$ cat src/rtl/mul_div_unit_if.sv
// Request/result bundle for the iterative signed multiply/divide unit.
interface mul_div_unit_if #(
    parameter int WIDTH = 32
);
    logic             start;
    logic             op;
    logic [WIDTH-1:0] a;
    logic [WIDTH-1:0] b;
    logic             busy;
    logic             done;
    logic [WIDTH-1:0] z_hi;
    logic [WIDTH-1:0] z_lo;
    logic             div_zero;

    modport master (
        output start, op, a, b,
        input  busy, done, z_hi, z_lo, div_zero
    );

    modport slave (
        input  start, op, a, b,
        output busy, done, z_hi, z_lo, div_zero
    );
endinterface

$ cat src/rtl/mul_div_unit.sv
// Iterative signed multiply (radix-2 Booth) / signed divide (non-restoring on
// magnitudes), one iteration per clock, WIDTH iterations per operation.
module mul_div_unit #(
    parameter int WIDTH = 32
) (
    input logic           clk,
    input logic           clr,
    mul_div_unit_if.slave bus
);
    localparam int CW = $clog2(WIDTH) + 1;
    localparam int HW = WIDTH + 2;
    localparam logic [CW-1:0] LAST = CW'(WIDTH - 1);

    typedef enum logic [1:0] {IDLE, RUN, DONE} state_t;

    state_t           state_q, state_d;
    logic [CW-1:0]    iterCnt_q, iterCnt_d;
    logic [HW-1:0]    hiAcc_q, hiAcc_d;
    logic [WIDTH-1:0] loAcc_q, loAcc_d;
    logic             booth_q, booth_d;
    logic [WIDTH-1:0] opnd_q, opnd_d;
    logic [WIDTH-1:0] aRaw_q, aRaw_d;
    logic             op_q, op_d;
    logic             quotNeg_q, quotNeg_d;
    logic             remNeg_q, remNeg_d;
    logic [WIDTH-1:0] zHi_q, zHi_d;
    logic [WIDTH-1:0] zLo_q, zLo_d;
    logic             divZero_q, divZero_d;

    logic [WIDTH-1:0] aMag, bMag;
    logic [HW-1:0]    opndExt;
    logic [HW-1:0]    mulSum, mulHi, divShift, divR, divRFix;
    logic [WIDTH-1:0] mulLo, divLo, quotSigned, remSigned;

    // One iteration step of each algorithm plus final sign fix-up of the divide.
    always_comb begin
        aMag     = bus.a[WIDTH-1] ? -bus.a : bus.a;
        bMag     = bus.b[WIDTH-1] ? -bus.b : bus.b;
        opndExt  = op_q ? {2'b00, opnd_q} : {{2{opnd_q[WIDTH-1]}}, opnd_q};
        mulSum   = hiAcc_q;
        case ({loAcc_q[0], booth_q})
            2'b01:   mulSum = hiAcc_q + opndExt;
            2'b10:   mulSum = hiAcc_q - opndExt;
            default: mulSum = hiAcc_q;
        endcase
        mulHi    = {mulSum[HW-1], mulSum[HW-1:1]};
        mulLo    = {mulSum[0], loAcc_q[WIDTH-1:1]};
        divShift = {hiAcc_q[HW-2:0], loAcc_q[WIDTH-1]};
        divR     = hiAcc_q[HW-1] ? divShift + opndExt : divShift - opndExt;
        divLo    = {loAcc_q[WIDTH-2:0], ~divR[HW-1]};
        divRFix  = divR[HW-1] ? divR + opndExt : divR;
        quotSigned = quotNeg_q ? -divLo : divLo;
        remSigned  = remNeg_q ? -divRFix[WIDTH-1:0] : divRFix[WIDTH-1:0];
    end

    // Next-state and datapath update; a divide by zero uses its single RUN
    // cycle only to land DONE on the edge after the start edge, with no iteration.
    always_comb begin
        state_d   = state_q;
        iterCnt_d = iterCnt_q;
        hiAcc_d   = hiAcc_q;
        loAcc_d   = loAcc_q;
        booth_d   = booth_q;
        opnd_d    = opnd_q;
        aRaw_d    = aRaw_q;
        op_d      = op_q;
        quotNeg_d = quotNeg_q;
        remNeg_d  = remNeg_q;
        zHi_d     = zHi_q;
        zLo_d     = zLo_q;
        divZero_d = divZero_q;
        case (state_q)
            IDLE: begin
                if (bus.start) begin
                    state_d   = RUN;
                    iterCnt_d = '0;
                    hiAcc_d   = '0;
                    booth_d   = 1'b0;
                    op_d      = bus.op;
                    aRaw_d    = bus.a;
                    quotNeg_d = bus.a[WIDTH-1] ^ bus.b[WIDTH-1];
                    remNeg_d  = bus.a[WIDTH-1];
                    if (bus.op) begin
                        loAcc_d = aMag;
                        opnd_d  = bMag;
                    end else begin
                        loAcc_d = bus.b;
                        opnd_d  = bus.a;
                    end
                end
            end
            RUN: begin
                if (op_q && (opnd_q == '0)) begin
                    state_d   = DONE;
                    zHi_d     = aRaw_q;
                    zLo_d     = '1;
                    divZero_d = 1'b1;
                end else begin
                    iterCnt_d = iterCnt_q + CW'(1);
                    if (op_q) begin
                        hiAcc_d = divR;
                        loAcc_d = divLo;
                    end else begin
                        hiAcc_d = mulHi;
                        loAcc_d = mulLo;
                        booth_d = loAcc_q[0];
                    end
                    if (iterCnt_q == LAST) begin
                        state_d   = DONE;
                        divZero_d = 1'b0;
                        zHi_d     = op_q ? remSigned : mulHi[WIDTH-1:0];
                        zLo_d     = op_q ? quotSigned : mulLo;
                    end
                end
            end
            DONE:    state_d = IDLE;
            default: state_d = IDLE;
        endcase
    end

    // State and datapath registers, cleared asynchronously while clr is low.
    always_ff @(posedge clk or negedge clr) begin
        if (!clr) begin
            state_q   <= IDLE;
            iterCnt_q <= '0;
            hiAcc_q   <= '0;
            loAcc_q   <= '0;
            booth_q   <= 1'b0;
            opnd_q    <= '0;
            aRaw_q    <= '0;
            op_q      <= 1'b0;
            quotNeg_q <= 1'b0;
            remNeg_q  <= 1'b0;
            zHi_q     <= '0;
            zLo_q     <= '0;
            divZero_q <= 1'b0;
        end else begin
            state_q   <= state_d;
            iterCnt_q <= iterCnt_d;
            hiAcc_q   <= hiAcc_d;
            loAcc_q   <= loAcc_d;
            booth_q   <= booth_d;
            opnd_q    <= opnd_d;
            aRaw_q    <= aRaw_d;
            op_q      <= op_d;
            quotNeg_q <= quotNeg_d;
            remNeg_q  <= remNeg_d;
            zHi_q     <= zHi_d;
            zLo_q     <= zLo_d;
            divZero_q <= divZero_d;
        end
    end

    assign bus.busy     = (state_q == RUN);
    assign bus.done     = (state_q == DONE);
    assign bus.z_hi     = zHi_q;
    assign bus.z_lo     = zLo_q;
    assign bus.div_zero = divZero_q;
endmodule

$ cat src/flat_wrapper.sv
// flat-port wrapper written by rule: the top's interface ports become plain ports
module mul_div_unit_flat 
#(
    parameter int WIDTH = 32
)
  (clk, clr, bus_start, bus_op, bus_a, bus_b, bus_busy, bus_done, bus_z_hi, bus_z_lo, bus_div_zero);
  mul_div_unit_if #(.WIDTH(WIDTH)) bus_i ();
  input logic clk;
  input logic clr;
  input wire logic [$bits(bus_i.start)-1:0] bus_start;
  input wire logic [$bits(bus_i.op)-1:0] bus_op;
  input wire logic [$bits(bus_i.a)-1:0] bus_a;
  input wire logic [$bits(bus_i.b)-1:0] bus_b;
  output wire logic [$bits(bus_i.busy)-1:0] bus_busy;
  output wire logic [$bits(bus_i.done)-1:0] bus_done;
  output wire logic [$bits(bus_i.z_hi)-1:0] bus_z_hi;
  output wire logic [$bits(bus_i.z_lo)-1:0] bus_z_lo;
  output wire logic [$bits(bus_i.div_zero)-1:0] bus_div_zero;
  assign bus_i.start = bus_start;
  assign bus_i.op = bus_op;
  assign bus_i.a = bus_a;
  assign bus_i.b = bus_b;
  assign bus_busy = bus_i.busy;
  assign bus_done = bus_i.done;
  assign bus_z_hi = bus_i.z_hi;
  assign bus_z_lo = bus_i.z_lo;
  assign bus_div_zero = bus_i.div_zero;
  mul_div_unit #(.WIDTH(WIDTH)) u_core (.clk(clk), .clr(clr), .bus(bus_i));
endmodule
$ cat config.mk
export PLATFORM = ihp-sg13g2
export DESIGN_NAME = mul_div_unit_flat
export DESIGN_NICKNAME = d
export VERILOG_FILES = /design/src/rtl/mul_div_unit_if.sv /design/src/rtl/mul_div_unit.sv /design/src/flat_wrapper.sv
export SDC_FILE = /design/constraint.sdc
export NUM_CORES = 1
export LEC_CHECK = 0
export ABC_AREA = 1
export CAP_MARGIN = 20
export CORE_ASPECT_RATIO = 1.5
export CORE_MARGIN = 22
export CORE_UTILIZATION = 35
export DETAILED_ROUTE_END_ITERATION = 10
export DONT_BUFFER_PORTS = 1
export GPL_ROUTABILITY_DRIVEN = 0
export HOLD_SLACK_MARGIN = 0.15
export SLEW_MARGIN = 25
export SYNTH_ARGS = -nofsm -noshare
export SYNTH_HDL_FRONTEND = slang
export SYNTH_SLANG_ARGS = --single-unit
export TNS_END_PERCENT = 50
$ cat constraint.sdc
create_clock -name clk -period 6.1 [get_ports clk]
set_input_delay 0.915 -clock clk [delete_from_list [all_inputs] [get_ports clk]]
set_output_delay 0.915 -clock clk [all_outputs]
set_load 0.005 [all_outputs]
### Word level (Yosys, flattened, before mapping)

Index checks and enable logic that the tools add are counted.

| storage, ports and cells | value |
|---|---|
| bits in registers | 207 |
| output and inout bits | 67 |
| word-level logic and storage cells | 81 |

| cells by class | value |
|---|---|
| add/subtract/negate cells | 10 |
| eq/ne operators | 9 |
| muxes and demuxes | 37 |
| bitwise gates (word level) | 2 |
| reductions and logical operators | 10 |

Operators with widths:

| kind | number |
|---|---|
| $mux 32 | 16 |
| $mux 34 | 5 |
| $pmux 34 s2 | 2 |
| $neg 32->32 | 4 |
| $add 34x34->34 | 2 |
| $sub 34x34->34 | 2 |
| $pmux 32 s2 | 1 |
| $add 32x32->32 | 1 |
| $logic_not 32->1 | 1 |
| $mux 6 | 2 |
| $pmux 6 s2 | 1 |
| $add 6x1->6 const B | 1 |
| $eq 6x5->1 const B | 1 |
| $mux 2 | 3 |
| $ne 2x2->1 const B | 3 |
| $reduce_and 2->1 | 3 |
| $mux 1 | 5 |
| $eq 2x1->1 const B | 2 |
| $eq 2x2->1 const B | 2 |
| $pmux 2 s2 | 1 |
| $reduce_and 4->1 | 1 |
| $reduce_bool 2->1 | 2 |
| $ne 3x1->1 const B | 1 |
| $reduce_and 3->1 | 1 |
| 5 further kinds | 5 |

### Depth between registers and ports, before layout

Gate-level depths: netlist of run 1.

| logic depth | value |
|---|---|
| depth after elaboration | 10 |
| mapped depth | 62 |

### Worst setup path before layout of run 1

Ideal clock, no wire load.

| timing path | value |
|---|---|
| kind | register to register |
| start | register u_core.opnd_q[0] |
| end | register u_core.zHi_q[31] (netlist: u_core.bus.z_hi[31]) |
| library setup time | 0.117 ns |
| arrival time | 4.951 ns |
| data required time | 5.983 ns |
| setup slack | 1.032 ns |
| cell stages (with the launch flop) | 59 |
| clock period less this slack | 5.068 ns |
| path through | dfrbpq_1 -> buf_16 -> nor2_2 -> nand4_1 -> inv_2 -> nand2_2 -> nor2_2 -> nand4_1 -> nor2_2 -> nand3_1 -> nor2_2 -> nand3_1 -> nor2_2 -> nand3_1 -> buf_4 -> nand2b_2 -> nor2_2 -> nand3_1 -> [23 not listed] -> o21ai_1 -> buf_2 -> nand4_1 -> buf_4 -> nor3_2 -> nand4_1 -> nor3_2 -> nand3_1 -> nor2_2 -> nand3_1 -> nor2_2 -> nand3_1 -> nand2_2 -> nor2_1 -> nand2b_2 -> nand2_2 -> nand2_1 -> nand2_1 |

| on the way | value |
|---|---|
| word-level cells in the longest chain between the ends | 10 |
| elaborated cells between the ends (all ways) | 18 |

Ends and longest elaborated chain:

| what | RTL line | source |
|---|---|---|
| start, declared | mul_div_unit.sv:21 | `logic [WIDTH-1:0] opnd_q, opnd_d;` |
| start signal, assigned | mul_div_unit.sv:143 | `opnd_q <= opnd_d;` |
| $mux 34 | mul_div_unit.sv:39 | `opndExt = op_q ? {2'b00, opnd_q} : {{2{opnd_q[WIDTH-1]}}, opnd_q};` |
| $sub 34x34->34 or $add 34x34->34 (tied branches) | mul_div_unit.sv:49 | `divR = hiAcc_q[HW-1] ? divShift + opndExt : divShift - opndExt;` |
| $mux 34 | mul_div_unit.sv:49 |  |
| $add 32x32->32 | mul_div_unit.sv:51 | `divRFix = divR[HW-1] ? divR + opndExt : divR;` |
| $mux 32 | mul_div_unit.sv:51 |  |
| $neg 32->32 | mul_div_unit.sv:53 | `remSigned = remNeg_q ? -divRFix[WIDTH-1:0] : divRFix[WIDTH-1:0];` |
| $mux 32 | mul_div_unit.sv:53 |  |
| $mux 32 | mul_div_unit.sv:111 | `zHi_d = op_q ? remSigned : mulHi[WIDTH-1:0];` |
| $mux 32 | mul_div_unit.sv:108 | `if (iterCnt_q == LAST) begin` |
| $mux 32 | mul_div_unit.sv:93 | `if (op_q && (opnd_q == '0)) begin` |
| end signal, assigned | mul_div_unit.sv:148 | `zHi_q <= zHi_d;` |
| end, declared | mul_div_unit.sv:26 | `logic [WIDTH-1:0] zHi_q, zHi_d;` |

Several ways; a longest one is shown, not always the timed one. The select of a mux whose other input is x is not followed.
A chain may end at the register's enable or synchronous reset.

### Worst setup path in the final report of run 1

| timing path | value |
|---|---|
| start | register u_core.opnd_q[3] |
| end | register u_core.zLo_q[30] (netlist: u_core.bus.z_lo[30]) |

| on the way | value |
|---|---|
| word-level cells in the longest chain between the ends | 9 |
| elaborated cells between the ends (all ways) | 14 |

Ends and longest elaborated chain:

| what | RTL line | source |
|---|---|---|
| $mux 34 | mul_div_unit.sv:39 |  |
| $sub 34x34->34 or $add 34x34->34 (tied branches) | mul_div_unit.sv:49 |  |
| $mux 34 | mul_div_unit.sv:49 |  |
| $not 1->1 | mul_div_unit.sv:50 | `divLo = {loAcc_q[WIDTH-2:0], ~divR[HW-1]};` |
| $neg 32->32 | mul_div_unit.sv:52 | `quotSigned = quotNeg_q ? -divLo : divLo;` |
| $mux 32 | mul_div_unit.sv:52 |  |
| $mux 32 | mul_div_unit.sv:112 | `zLo_d = op_q ? quotSigned : mulLo;` |
| $mux 32 | mul_div_unit.sv:108 |  |
| $mux 32 | mul_div_unit.sv:93 |  |
| end signal, assigned | mul_div_unit.sv:149 | `zLo_q <= zLo_d;` |
| end, declared | mul_div_unit.sv:27 | `logic [WIDTH-1:0] zLo_q, zLo_d;` |

Several ways; a longest one is shown, not always the timed one. The select of a mux whose other input is x is not followed.

==> results of run 1 <==
==> worst max-delay path, delay by kind of cell (launching register included) <==
kind	cells	cell delay, ns
DFF	1	0.20
buffers and inverters	5	0.45
xor gates and xnor gates	1	0.14
AOI/OAI and AO/OA	4	0.46
and+or+nand+nor	43	4.52
==> cells in the mapped netlist (all sizes together) (10+ instances only) <==
| library cell | instances |
|---|---|
| a21o | 54 |
| a21oi | 266 |
| a221oi | 10 |
| a22oi | 49 |
| buf | 177 |
| dfrbpq | 206 |
| inv | 342 |
| nand2 | 566 |
| nand2b | 81 |
| nand3 | 163 |
| nand3b | 28 |
| nor2 | 306 |
| nor2b | 48 |
| nor3 | 18 |
| o21ai | 421 |
| xnor2 | 80 |
| xor2 | 32 |
==> kinds of logic (layout without fill, tap and decap cells) <==
kind of cell	count (synthesis)	after routing	synth area share, %
and+or+nand+nor	1234	1234	30.5
xor gates and xnor gates	112	112	4.98
muxes	1	1	0.0556
DFF	206	206	30.9
AOI/OAI and AO/OA	800	800	23.3
buffers and inverters	519	601	10.3
==> per-stage QoR <==
stage	util (%)	instance area, µm²	std cells
floorplan	-	32700	2872
global placement	35.2	32500	2869
detailed placement	35.2	32500	2869
CTS	36.8	34000	2903
global route	37.3	34500	2954
finish	37.3	34500	2954
==> path summary, 6_finish.rpt <==
check	startpoint	to	slack, ns
setup / recovery	u_core.opnd_q[3]	u_core.bus.z_lo[30]	0.20
hold / removal	u_core.iterCnt_q[1]	u_core.iterCnt_q[1]	0.29
setup reg to reg	u_core.opnd_q[3]	u_core.bus.z_lo[30]	0.20
hold reg to reg	u_core.iterCnt_q[1]	u_core.iterCnt_q[1]	0.29
max in group asynchronous	clr	u_core.opnd_q[17]	5.07
min in group asynchronous	clr	u_core.loAcc_q[28]	0.77
==> per-layer routing <==
layer / routed length, µm / vias up / track usage (%)
Metal2: 43700 / 8796 / 22.7
Metal4: 6160 / 9 / 0.425
Metal1: - / 9671 / -
Metal5: 65 / - / 0
Metal3: 34800 / 737 / 12.9
==> registers in the layout, summed over array words and instances (netlist names) <==
| signal | count |
|---|---|
| u_core.opnd_q | 32 |
| u_core.iterCnt_q | 6 |
| u_core.loAcc_q | 32 |
| u_core.hiAcc_q | 34 |
| u_core.bus.z_hi | 32 |
| u_core.op_q | 1 |
| u_core.booth_q | 1 |
| u_core.state_q | 2 |
| u_core.bus.z_lo | 32 |
| u_core.bus.div_zero | 1 |
| u_core.quotNeg_q | 1 |
| u_core.aRaw_q | 32 |
==> repair_timing <==
action / CTS / global route
setup buffers: 0 / 51
setup endpoints to repair: 0 / 30
hold buffers: 0 / 0
gates resized for setup: 0 / 20
==> layout make-up <==
cell class,instances,area [µm²]
Sequential cell,206,10100
Inverter,342,1890
Clock inverter,1,7.26
Clock buffer,33,1500
Multi-Input combinational cell,2147,19300
Fill cell,6150,57800
Timing Repair Buffer,225,1700
==> cell usage in the layout, fill, tap and decap left out, types with 8 or more instances in the layout <==
master | Yosys | layout
dfrbpq_1 | 206 | 202
nand2_1 | 541 | 536
nand3_1 | 163 | 163
inv_1 | 331 | 331
nor2_1 | 290 | 286
buf_1 | 141 | 215
nand3b_1 | 28 | 28
nand4_1 | 9 | 9
nor3_2 | 7 | 8
and2_1 | 9 | 9
a221oi_1 | 10 | 10
nor2b_1 | 46 | 46
inv_2 | 11 | 11
xor2_1 | 32 | 32
buf_16 | 1 | 33
a21oi_1 | 263 | 261
xnor2_1 | 80 | 80
a21o_1 | 54 | 54
nor3_1 | 11 | 10
a22oi_1 | 49 | 49
nand2_2 | 25 | 30
o21ai_1 | 421 | 421
nand2b_1 | 79 | 77
nor2_2 | 16 | 20
==> summary.txt, run 1 <==
H-tree levels -> 2
Die Width -> 293 µm
Clock buffer depth -> 3
I/O pins -> 135
Clk pin slew, worst setup/hold paths -> 0.03 ns
Fin Clk Skew -> 0.0103 ns
WHS -> 0.288 ns
Dominant cells by area after synthesis -> dfrbpq_1 (31%), nand2_1 (12%), o21ai_1 (12%)
Number of routed nets with antenna violations -> 0
Largest net degree at the start of global routing -> 207
Cell Area, Synth -> 32700 µm²
CP Max Fanout -> 6
CTS buffer count -> 31
Top FF cell, synth -> dfrbpq_1
Avg WL per Cell -> 28.7 µm
Crit path required time -> 6.23 ns
Startpoint class of the critical path -> register
Pins over their fanout limit -> 0
Worst hold path class -> reg -> reg
Final period util -> 96.7%
Syn_nets -> 2940
# port buffers -> 0
Vias -> 19200
Worst path most repeated cell -> nand2_2
Clk Latency, worst-skew pair -> 0.26 ns
Post-DR vias/cell -> 6.50
Initial antenna violation count -> 0
Sequential area share after synthesis -> 30.9%
Flops & latches, synth -> 206
Min cycle time layout -> 5.90 ns
CTS tree -> done
Ant diodes -> 0
Crit Path Class -> reg -> reg
FMAX -> 170 MHz
Core Footprint -> 92300 µm²
Share of layout cells above drive strength 1 -> 4.33%
1st-iter DRT viols -> 1276
Setup total negative slack -> 0 ns
Final WS setup -> 0.201 ns
RSZ-0062 raised after global routing -> true
Pre-CTS setup slack -> 0.0711 ns
Post-DP HPWL -> 68400 µm
Slew Viols, Final -> 0
First-pass iteration count of the detailed router -> 5
Largest area contributor in the netlist -> dfrbpq_1
Syn avg cell area -> 11.4 µm²
Fin nets -> 3021
Vias in the first global route -> 17300
Final wirelength -> 84800 µm
Grt ovf -> 0
Worst-margin pin slew -> 0.561 ns
Worst reg-to-reg path cell count -> 53
Layout area overhead -> 5.52%
Worst Setup End Kind -> register
Slowest-stage cell, CP -> o21ai_1
Gr usage total -> 8.77%
Critical path arrival -> 6.03 ns
DRC -> 0
Slew headroom -> 77.6%
Die area -> 123000 µm²
# rows -> 98
Synth top area share -> 30.9%
Starting Density -> 35.4%
Final setup vio count -> 0
First-pass GRT wire length -> 125000 µm
Root buffer cell -> buf_16
Largest stage delay on the critical path -> 0.27 ns
Max Cap Viol -> 0
Synthesis Warnings -> 1
Synth cell types -> 34
Depth of the worst hold-timing path -> 1
Sink Count -> 206
Status -> finished, final reports clean
Synth Instances -> 2872
Final Hold Viols -> 0
Die Ht -> 418 µm
TAP cells -> 0
Power of run 1 is not shown: default switching activity piles up to over one toggle a cycle in this logic, so the estimate is an artifact.
==> run 2, diff against run 1 <==
Settings changed: RECOVER_POWER from default to 25.
Clock period 6.1 ns to 5.8 ns, I/O delays scaled along.
==> run 2 against run 1 <==
Critical path depth up 10. Final cell count up 2.3%. Fmax up 1.9%. Die area unchanged. Utilization up 0.63 points. Flip-flop and latch count unchanged. Count of clock-buffer cells in the layout unchanged. Critical path type unchanged. Highest routed layer unchanged.
==> summary.txt, run 2 (synthesis gave the netlist of run 1 again) <==
Number of routed nets with antenna violations -> 0 (unchanged)
Dpl cells -> 2882 (+0.45%)
Startpoint class of the critical path -> register
Final Hold Viols -> 0 (unchanged)
Slew Viols, Final -> 0 (unchanged)
# port buffers -> 0 (unchanged)
RSZ-0062 raised after global routing -> true
Area post-placement -> 32600 µm² (+0.29%)
Vias in the first global route -> 17400 (+0.57%)
Worst path most repeated cell -> buf_1
Worst Setup End Kind -> register
Max reg flops -> 34 (unchanged)
1st-iter DRT viols -> 1395 (+9.3%)
Final wirelength -> 85900 µm (+1.4%)
Setup total negative slack -> 0 ns (unchanged)
Die area -> 123000 µm² (unchanged)
Root buffer cell -> buf_16
# hold bufs at CTS -> 0 (unchanged)
Worst hold path class -> reg -> reg
Largest net degree at the start of global routing -> 207 (unchanged)
First-pass GRT wire length -> 124000 µm (-0.75%)
Post-DR vias/cell -> 6.49 (-0.17%)
Crit path required time -> 5.92 ns (-0.31 ns)
Crit Path Class -> reg -> reg
Share of layout cells above drive strength 1 -> 5.06% (+0.73 points)
H-tree levels -> 2 (unchanged)
# fillers -> 6121 (-0.47%)
Slowest-stage cell, CP -> dfrbpq_2
# rows -> 98 (unchanged)
Largest stage delay on the critical path -> 0.19 ns (-0.08 ns)
Commonest cells after routing, fill and taps aside -> nand2_1 (523), o21ai_1 (421), inv_1 (328)
Clk Latency, worst-skew pair -> 0.26 ns (about the same)
DRC -> 0 (unchanged)
Final setup vio count -> 0 (unchanged)
Post-DP HPWL -> 68400 µm (about the same)
Fin nets -> 3089 (+2.3%)
Die Ht -> 418 µm (unchanged)
Worst R2R Setup Slack -> 0.008 ns (-0.19 ns)
Fin Clk Skew -> 0.00982 ns (-0.000519 ns)
Pins over their fanout limit -> 0 (unchanged)
Clk pin slew, worst setup/hold paths -> 0.03 ns (about the same)
Max Cap Viol -> 0 (unchanged)
Pre-CTS setup slack -> -0.0616 ns (-0.133 ns)
Status -> finished, final reports clean
Worst path top cell family by delay -> simple AND/OR/NAND/NOR gates
I/O pins -> 135 (unchanged)
Core Footprint -> 92300 µm² (unchanged)
Clock buffer depth -> 3 (unchanged)
Final WS setup -> 0.00822 ns (-0.192 ns)
Worst Path Buf+Inv -> 22 (+17)
TAP cells -> 0 (unchanged)
Ant diodes -> 0 (unchanged)
Sink Count -> 206 (unchanged)
Min cycle time layout -> 5.79 ns (-0.108 ns)
Final period util -> 99.9% (+3.1 points)
Grt ovf -> 0 (unchanged)
Final Non-Filler Cells -> 3022 (+2.3%)
FMAX -> 173 MHz (+1.9%)
Critical path arrival -> 5.91 ns (-0.12 ns)
Worst-margin pin slew -> 0.510 ns (-0.0501 ns)
Slew headroom -> 79.6% (+2.0 points)
Layout area overhead -> 7.29%
Most common cell after layout, fill and taps aside -> nand2_1
Most flops, register -> u_core.hiAcc_q
Vias -> 19600 (+2.1%)
Starting Density -> 35.4% (unchanged)
Finished Cell Area -> 35000 µm² (+1.7%)
First-pass iteration count of the detailed router -> 5 (unchanged)
Die Width -> 293 µm (unchanged)
Gr usage total -> 8.71% (-0.060 points)
Initial antenna violation count -> 0 (unchanged)
Avg WL per Cell -> 28.4 µm (-0.88%)
CP Max Fanout -> 4 (-2)
CTS buffer count -> 31 (unchanged)
CTS tree -> done
run 2: cell count changes in the layout (fill, tap and decap cells not counted), moves of 3 or more:
cell     delta
inv_2       +3
nand2_1    -13
buf_2       +3
nor2_2      +4
nand2_2    +13
buf_1      +65
nor2_1      -4
inv_1       -3
run 2: stage by stage:
step                      hold WS, ns  util, %
final                           0.294     38.0
after global routing            0.312     38.0
after CTS                       0.298     37.0
after detailed placement        0.291     35.3
after global placement          0.280     35.3
after floorplan                 0.265        -
run 2: cell type report:
class / count / area (µm²) / share of cell area, %
clock inverter: 1 / 7.26 / 0.0207
multi-input combinational: 2147 / 19300 / 55.2
timing repair buffer: 293 / 2200 / 6.27
sequential: 206 / 10100 / 28.8
clock buffer: 33 / 1500 / 4.27
inverter: 342 / 1890 / 5.40
run 2: metal layers:
metal	global-route usage, %	wire, µm	vias up	share of wire [%]
Metal2	22.4	43400	8966	50
Metal1	-	-	9792	-
Metal4	0.590	7650	5	8.9
Metal3	12.8	34900	859	41
Metal5	0	18	-	0.021
run 2: final timing paths:
| path | end | start | cells past startpoint |
|---|---|---|---|
| setup / recovery | u_core.bus.z_lo[8] | u_core.opnd_q[1] | 63 |
| hold / removal | u_core.iterCnt_q[1] | u_core.iterCnt_q[1] | 1 |
| setup reg to reg | u_core.bus.z_lo[8] | u_core.opnd_q[1] | 63 |
| hold reg to reg | u_core.iterCnt_q[1] | u_core.iterCnt_q[1] | 1 |
| max in group asynchronous | u_core.opnd_q[7] | clr | 0 |
| min in group asynchronous | u_core.loAcc_q[28] | clr | 0 |
run 2: worst reg2reg max path: cells and delay by family, from the launching register on:
family	cells	stage delay, ns
flops	1	0.19
buf+inv	22	1.78
simple gates	37	3.41
compound gates	3	0.17
xor+xnor	1	0.12
run 2: timing repair:
item                                    CTS  global route
gates resized for setup                   0            47
endpoints found under the setup margin    7            32
pin swaps                                 2            43
setup buffers                             3           103
Power of run 2 is left out for the same reason.
==> run 3, diff against run 2 <==
Settings changed: SETUP_SLACK_MARGIN from default to 0.2.
==> run 3 against run 2 <==
Hold slack improved by 0.0016 ns. Critical path depth fell by 1. Die area did not move. Critical path type unchanged. Critical endpoint unchanged.
==> summary.txt, run 3 (synthesis gave the netlist of run 1 again) <==
RSZ-0062 raised after global routing -> true
CTS buffer count -> 31 (unchanged)
I/O pins -> 135 (unchanged)
Clk Latency, worst-skew pair -> 0.26 ns (about the same)
Crit path required time -> 5.92 ns (about the same)
Post-layout util -> 38.1% (+0.16 points)
Crit path depth -> 62 (-1.6%)
Final wirelength -> 86200 µm (+0.33%)
Slew Viols, Final -> 0 (unchanged)
TAP cells -> 0 (unchanged)
Share of layout cells above drive strength 1 -> 6.01% (+0.95 points)
Worst hold path class -> reg -> reg
Initial antenna violation count -> 0 (unchanged)
Grt ovf -> 0 (unchanged)
Core Footprint -> 92300 µm² (unchanged)
Largest net degree at the start of global routing -> 207 (unchanged)
Critical path arrival -> 5.79 ns (-0.12 ns)
Die Width -> 293 µm (unchanged)
Crit Path Class -> reg -> reg
First-pass iteration count of the detailed router -> 5 (unchanged)
Startpoint class of the critical path -> register
Vias -> 19700 (+0.19%)
Clock buffer depth -> 3 (unchanged)
DRC -> 0 (unchanged)
Worst Setup End Kind -> register
H-tree levels -> 2 (unchanged)
Starting Density -> 35.4% (unchanged)
Ant diodes -> 0 (unchanged)
Most common cell after layout, fill and taps aside -> nand2_1
Final Hold Viols -> 0 (unchanged)
Worst path top cell family by delay -> simple AND/OR/NAND/NOR gates
Worst reg-to-reg path cell count -> 62 (-1.6%)
Slew headroom -> 81.3% (+1.6 points)
Min cycle time layout -> 5.66 ns (-0.127 ns)
Post-DP HPWL -> 68400 µm (unchanged)
Number of routed nets with antenna violations -> 0 (unchanged)
Most flops, register -> u_core.hiAcc_q
# fillers -> 6123 (+0.033%)
CP Max Fanout -> 4 (unchanged)
Status -> finished, final reports clean
# rows -> 98 (unchanged)
Die area -> 123000 µm² (unchanged)
Max Cap Viol -> 0 (unchanged)
Avg WL per Cell -> 28.5 µm (+0.14%)
Die Ht -> 418 µm (unchanged)
FMAX -> 177 MHz (+2.3%)
Layout area overhead -> 7.73%
Fin nets -> 3095 (+0.19%)
First-pass GRT wire length -> 124000 µm (+0.20%)
Max reg flops -> 34 (unchanged)
Depth of the worst hold-timing path -> 1 (unchanged)
Sink Count -> 206 (unchanged)
Clk pin slew, worst setup/hold paths -> 0.02 ns (about the same)
Worst-margin pin slew -> 0.470 ns (-0.0409 ns)
Area of the multi-input gates -> 19400 µm² (+0.49%)
Fin Clk Skew -> 0.0104 ns (+0.000602 ns)
Register area -> 10100 µm² (about the same)
Root buffer cell -> buf_16
Final setup vio count -> 0 (unchanged)
Worst Path Buf+Inv -> 23 (+4.5%)
# port buffers -> 0 (unchanged)
Gr usage total -> 8.72% (+0.015 points)
# hold bufs at CTS -> 0 (unchanged)
Post-DR vias/cell -> 6.49 (about the same)
1st-iter DRT viols -> 1364 (-2.2%)
Vias in the first global route -> 17400 (+0.26%)
Slowest-stage cell, CP -> dfrbpq_2
Commonest cells after routing, fill and taps aside -> nand2_1 (512), o21ai_1 (421), inv_1 (327)
CTS tree -> done
Pins over their fanout limit -> 0 (unchanged)
Worst path most repeated cell -> buf_1
Final period util -> 97.7% (-2.2 points)
Largest stage delay on the critical path -> 0.20 ns (about the same)
==> run 3: changes by cell type in the layout (fill, tap and decap cells not counted), moves of 5 or more <==
cell | before | now
a21oi_1 | 260 | 255
nor2_2 | 24 | 29
nor2_1 | 282 | 277
nand2_2 | 43 | 54
nand2_1 | 523 | 512
a21oi_2 | 6 | 11
==> run 3: area by class of cell <==
| cell class | instances | area share [%] |
|---|---|---|
| flip-flops and latches | 206 | 28.7 |
| multi-input cells | 2147 | 55.3 |
| repair buffers | 299 | 6.36 |
| clock buffers | 33 | 4.25 |
| inverters | 342 | 5.39 |
| clock inverters | 1 | 0.0206 |
==> run 3: path summary, 6_finish.rpt <==
kind,slack (ns),start,to
min in group asynchronous,0.72,clr,u_core.loAcc_q[28]
min,0.30,u_core.iterCnt_q[1],u_core.iterCnt_q[1]
max,0.14,u_core.opnd_q[1],u_core.bus.z_lo[8]
max reg2reg,0.14,u_core.opnd_q[1],u_core.bus.z_lo[8]
max in group asynchronous,4.81,clr,u_core.opnd_q[7]
min reg2reg,0.30,u_core.iterCnt_q[1],u_core.iterCnt_q[1]
==> run 3: timing repair <==
action / in CTS / in global routing
setup buffers: 14 / 98
resized for setup: 4 / 73
endpoints found under the setup margin: 19 / 37
pin swaps: 10 / 44
==> run 3: metrics by stage <==
stage	cells	setup TNS (ns)	hold WS, ns	instance area [µm²]	worst slack [ns]
finish	3028	0	0.295	35200	0.136
global route	3028	-1.78	0.312	35200	-0.245
CTS	2930	0	0.298	34200	0.216
detailed placement	2882	-0.216	0.291	32600	-0.0616
global placement	2882	0	0.280	32600	0.0657
floorplan	2872	0	0.265	32700	0.732
==> run 3: routing by layer <==
metal / GRT usage [%] / part of all wire [%] / routed length, µm
Metal3: 12.8 / 40 / 34900
Metal5: 0 / 0.030 / 26
Metal2: 22.5 / 51 / 43500
Metal4: 0.587 / 9.0 / 7750
Power of run 3 is left out for the same reason.
